--- src/rtl/can_rx_destuff_crc.sv ---
// can_rx_destuff_crc: receive-side CAN bit destuffer and CRC-15 checker.
// Takes one sampled bus bit per sample strobe and drops stuff bits.
// Runs CRC-15 over every destuffed bit.
// Reports a pass/fail verdict when the framer asks for it.
// Optional build macro: CAN_RX_STUFF_CHECK_EN. When it is defined, stuff
// violations are detected and the ERR state is built.
module can_rx_destuff_crc #(
  parameter int unsigned      CRC_W     = 15,
  parameter logic [CRC_W-1:0] CRC_POLY  = 15'h4599,
  parameter int unsigned      STUFF_LEN = 5
) (
  input  logic             clk,
  input  logic             rst,
  input  logic             sample_en,
  input  logic             rx_bit,
  input  logic             rx_start,
  input  logic             crc_chk,
  output logic             bit_out,
  output logic             bit_valid,
  output logic             stuff_err,
  output logic             crc_ok,
  output logic             crc_err,
  output logic [CRC_W-1:0] crc_val
);

  localparam int unsigned     CNT_W   = $clog2(STUFF_LEN + 1);
  localparam logic [CNT_W-1:0] RUN_MAX = CNT_W'(STUFF_LEN);

`ifdef CAN_RX_STUFF_CHECK_EN
  typedef enum logic [1:0] {IDLE, RUN, HOLD, ERR} state_t;
`else
  typedef enum logic [1:0] {IDLE, RUN, HOLD} state_t;
`endif

  state_t           state, state_n;
  logic             start_d;
  logic [CNT_W-1:0] cnt, cnt_n;
  logic             last_bit, last_bit_n;
  logic             take, pending, stuff_bad, accept, chk, start_edge;
  logic [CRC_W-1:0] crc_upd, crc_eff, crc_n;
  logic             bit_out_n, bit_valid_n, stuff_err_n, crc_ok_n, crc_err_n;

  // Decode the current strobe: stuff bit, violation, data bit, or verdict request.
  always_comb begin
    // start_d resets high, so rx_start held through reset is not a start edge.
    start_edge = rx_start & ~start_d;
    pending    = (cnt == RUN_MAX);
    take       = (state == RUN) && rx_start && sample_en;
    accept     = take && !pending;
`ifdef CAN_RX_STUFF_CHECK_EN
    stuff_bad  = take && pending && (rx_bit == last_bit);
`else
    stuff_bad  = 1'b0;
`endif
    crc_upd    = {crc_val[CRC_W-2:0], 1'b0} ^
                 ((rx_bit ^ crc_val[CRC_W-1]) ? CRC_POLY : '0);
    // A verdict requested together with a data bit uses the updated CRC.
    crc_eff    = accept ? crc_upd : crc_val;
    chk        = (state == RUN) && rx_start && crc_chk && !stuff_bad;
  end

  // State register.
  always_ff @(posedge clk) begin
    if (!rst) state <= IDLE;
    else      state <= state_n;
  end

  // Next-state logic; dropping rx_start returns to IDLE from any state.
  always_comb begin
    state_n = state;
    if (!rx_start) begin
      state_n = IDLE;
    end else begin
      unique case (state)
        IDLE: if (start_edge) state_n = RUN;
        RUN: begin
          if (chk) state_n = HOLD;
`ifdef CAN_RX_STUFF_CHECK_EN
          if (stuff_bad) state_n = ERR;
`endif
        end
        default: state_n = state;
      endcase
    end
  end

  // Output and datapath next values: pulses, run count, last bit, and CRC.
  always_comb begin
    bit_out_n   = accept ? rx_bit : bit_out;
    bit_valid_n = accept;
    stuff_err_n = stuff_bad;
    crc_ok_n    = chk && (crc_eff == '0);
    crc_err_n   = chk && (crc_eff != '0);
    last_bit_n  = take ? rx_bit : last_bit;
    cnt_n       = cnt;
    crc_n       = crc_val;
    if (state_n == IDLE) begin
      cnt_n = '0;
      crc_n = '0;
    end else if (take && pending) begin
      cnt_n = CNT_W'(1);
    end else if (accept) begin
      crc_n = crc_upd;
      if (cnt != '0 && rx_bit == last_bit) cnt_n = cnt + CNT_W'(1);
      else                                 cnt_n = CNT_W'(1);
    end
  end

  // Registered outputs and datapath state.
  always_ff @(posedge clk) begin
    if (!rst) begin
      start_d   <= 1'b1;
      cnt       <= '0;
      last_bit  <= 1'b0;
      bit_out   <= 1'b0;
      bit_valid <= 1'b0;
      stuff_err <= 1'b0;
      crc_ok    <= 1'b0;
      crc_err   <= 1'b0;
      crc_val   <= '0;
    end else begin
      start_d   <= rx_start;
      cnt       <= cnt_n;
      last_bit  <= last_bit_n;
      bit_out   <= bit_out_n;
      bit_valid <= bit_valid_n;
      stuff_err <= stuff_err_n;
      crc_ok    <= crc_ok_n;
      crc_err   <= crc_err_n;
      crc_val   <= crc_n;
    end
  end

endmodule

--- config.mk ---
export PLATFORM = asap7
export DESIGN_NAME = can_rx_destuff_crc
export DESIGN_NICKNAME = d
export VERILOG_FILES = /design/src/rtl/can_rx_destuff_crc.sv
export SDC_FILE = /design/constraint.sdc
export NUM_CORES = 1
export LEC_CHECK = 0
export ABC_AREA = 0
export CAP_MARGIN = 30
export CORE_UTILIZATION = 60
export CORNER = BC
export DETAILED_ROUTE_END_ITERATION = 16
export DONT_BUFFER_PORTS = 1
export PLACE_DENSITY = 0.75
export SYNTH_ARGS = -nofsm -noshare
export SYNTH_HDL_FRONTEND = slang
export SYNTH_SLANG_ARGS = --single-unit
--- constraint.sdc ---
# times in ps, capacitances in fF
create_clock -name clk -period 365 [get_ports clk]
set_input_delay 36.5 -clock clk [delete_from_list [all_inputs] [get_ports clk]]
set_output_delay 36.5 -clock clk [all_outputs]
set_load 10 [all_outputs]
==> impl_metrics.tcl <==
set metrics [dict create \
    drt_iter0_markers 30 \
    async_flop_share 0 \
    p_total_mw 0.164 \
    synth_xor_xnor_area_share 0.0718 \
    synth_compound_area_frac 0.193 \
    grt_pass1_wl_um 592 \
    yosysTopAreaCell "DFFHQNx1" \
    start_util 0.620 \
    finalWirelength_um 370 \
    cts_sinks 26 \
    io_pins 26 \
    synth_seq_area_share 0.377 \
    p_leak_nw 13.6 \
    p_per_area_mw_per_mm2 7810 \
    path_max_fanout 26 \
    fmax_ghz 4.72 \
    worstPathArrival_ps 241 \
    rsz0062_at_grt "false" \
    dieArea_sq_um 60.7 \
    clk_pin_slew_ps 31 \
    synth_simple_gate_area_frac 0.257 \
    cts_repair_resize_count 0 \
    worst_path_max_delay_cell "OR4x2" \
    postCtsSetupRepairBufs 0 \
    cts_max_level 1 \
    fin_nets 167 \
    setup_tns_ps 0 \
    fp.dieW_um 7.79 \
    synth_top_area_share 0.377 \
    grt_pass1_vias 1296 \
    drv_cap 0 \
    slew_headroom 0.670 \
    period_minus_slack_ps 212 \
    hold_class "in2reg" \
    drc_errors 0 \
    dr.pass1.iters 3 \
    peakVddDrop_mv 4.29 \
    place.gp.congestion 0.506 \
    cts_tree "done" \
    grt_overflow 0 \
    grt_start_max_net_pins 27 \
    yosysWarnings 1 \
    worstSetupPathType "reg2reg" \
    grt.total_usage 0.0769 \
    report.final.slew_viol_count 0 \
    port_buffers 0 \
    synth.ff_latch_count 26 \
    clock_latency_ps 37 \
    worst_slew_pin_slew_ps 105 \
    num_vias 1413 \
    slowest_delay_ps 58 \
    numCtsBuffers 3 \
    post-route-period-util 0.580 \
    nFillCells 175 \
    synth_area_per_cell_sq_um 0.123 \
    start_kind "flop" \
    rows 21 \
    synth_nets 169 \
    core_sq_um 32.5 \
    dp_hpwl_um 262 \
    synth_comb_area_leader "simple AND/OR/NAND/NOR gates" \
    status "finished, final reports clean" \
    syn-instance-count 163 \
    root_buffer "BUFx2" \
    synthTopCellsByArea "DFFHQNx1 38%, OA211x2 10%, OR3x1 7.8%" \
    required_ps 394 \
    finalHoldViolations 0 \
    drive_above_1_share 0.270 \
    vias_per_cell 7.03 \
    avgRoutedWirePerCell_um 1.84 \
    fin_ws_ps 153 \
    multi_input_area_sq_um 10.5 \
    synthTopCellsByCount "26 x DFFHQNx1, 26 x INVx1, 18 x OA211x2, 18 x OR3x1, 12 x NAND2x1" \
    dieHeight_um 7.79 \
    setup_viol 0 \
    synth_adder_area_share 0 \
    synth.distinct_cells 26 \
    diodes 0 \
    synthFlopType "DFFHQNx1" \
    rrSetupSlack_ps 153 \
    clockBufferDepth 2 \
    end_kind "flop" \
    area_growth_pct 4.28 \
    netlist_area_sq_um 20.1 \
    pre_cts_ws_ps 154 \
    clock_skew_ps 3.38 \
    crit_chain "INVx2 -> OR4x2 -> OR5x1 -> AO32x1 -> NOR3x1" \
    antenna_left 0 \
    layout.area.seq_sq_um 7.58 \
    postLayoutCoreUtil 0.646 \
]
-- area by class of cell --
type                       count  area share
tap                           42      0.0584
sequential                    26       0.362
clock buffer                   3      0.0104
timing repair buffer           2     0.00695
multi-input combinational     99       0.501
inverter                      28      0.0598
tie                            1     0.00209
-- worst paths after layout --
| path | startpoint | end | depth (start not counted) |
|---|---|---|---|
| worst min-delay path | rst | state[1] | 2 |
| worst max-delay path | state[1] | crc_ok | 5 |
| worst min register to register | state[1] | state[1] | 1 |
| worst max register to register | state[1] | crc_ok | 5 |
-- layer usage --
layer  GRT usage  wire length, um  share of wire
M2         0.174              138           0.37
M3         0.149              171           0.46
M4        0.0301               41           0.11
M5        0.0247               19          0.051
M6             0                0              0
M7             0                0              0
-- cell usage in the layout, fill, tap and decap left out, types with 2 or more instances in the layout --
master and count:
BUFx2 5, INVx2 2, AO21x1 8, OR3x1 18, AND2x2 4, OR4x1 2
DFFHQNx1 26, OA21x2 3, OA211x2 18, XNOR2x2 8, NAND2x1 12, AND4x1 3
AND3x1 8, OAI21x1 3, OR5x1 4, INVx1 26
-- flip-flops by register name (all words and copies together), names as in the netlist --
register	flops
bit_out	1
bit_valid	1
cnt	3
crc_err	1
crc_ok	1
crc_val	15
last_bit	1
start_d	1
state	2
-- cell families after synthesis --
family | after synthesis
and+or+nand+nor | 55
AOI/OAI and AO/OA | 35
other | 1
buffers and inverters | 37
DFF | 26
xor gates and xnor gates | 9
-- power by group --
| group | switching (mW) | total, mW | internal (mW) |
|---|---|---|---|
| combinational | 0.00683 | 0.0125 | 0.00567 |
| sequential | 0.000554 | 0.108 | 0.107 |
| clock | 0.0318 | 0.0432 | 0.0114 |
-- critical path: cells and delay by family, from the launching register on --
family	cells	cell delay [ps]
and+or+nand+nor	3	107
DFF	1	57
AOI/OAI and AO/OA	1	28
buffers and inverters	1	9
-- metrics by stage --
step	instance area, sq um	std cells	hold slack, ps
final	21.0	201	2.04
after floorplan	20.1	163	31.3
after global placement	20.6	196	32.1
after CTS	21.0	201	1.73
after global routing	21.0	201	2.23
after detailed placement	20.6	196	32.1
-- what timing repair did --
action | 4_1_cts | 5_1_grt
hold endpoints to repair | 2 | 0
hold buffers | 2 | 0
setup endpoints to repair | 0 | 0
No activity file was read; power rests on OpenSTA's default activity.
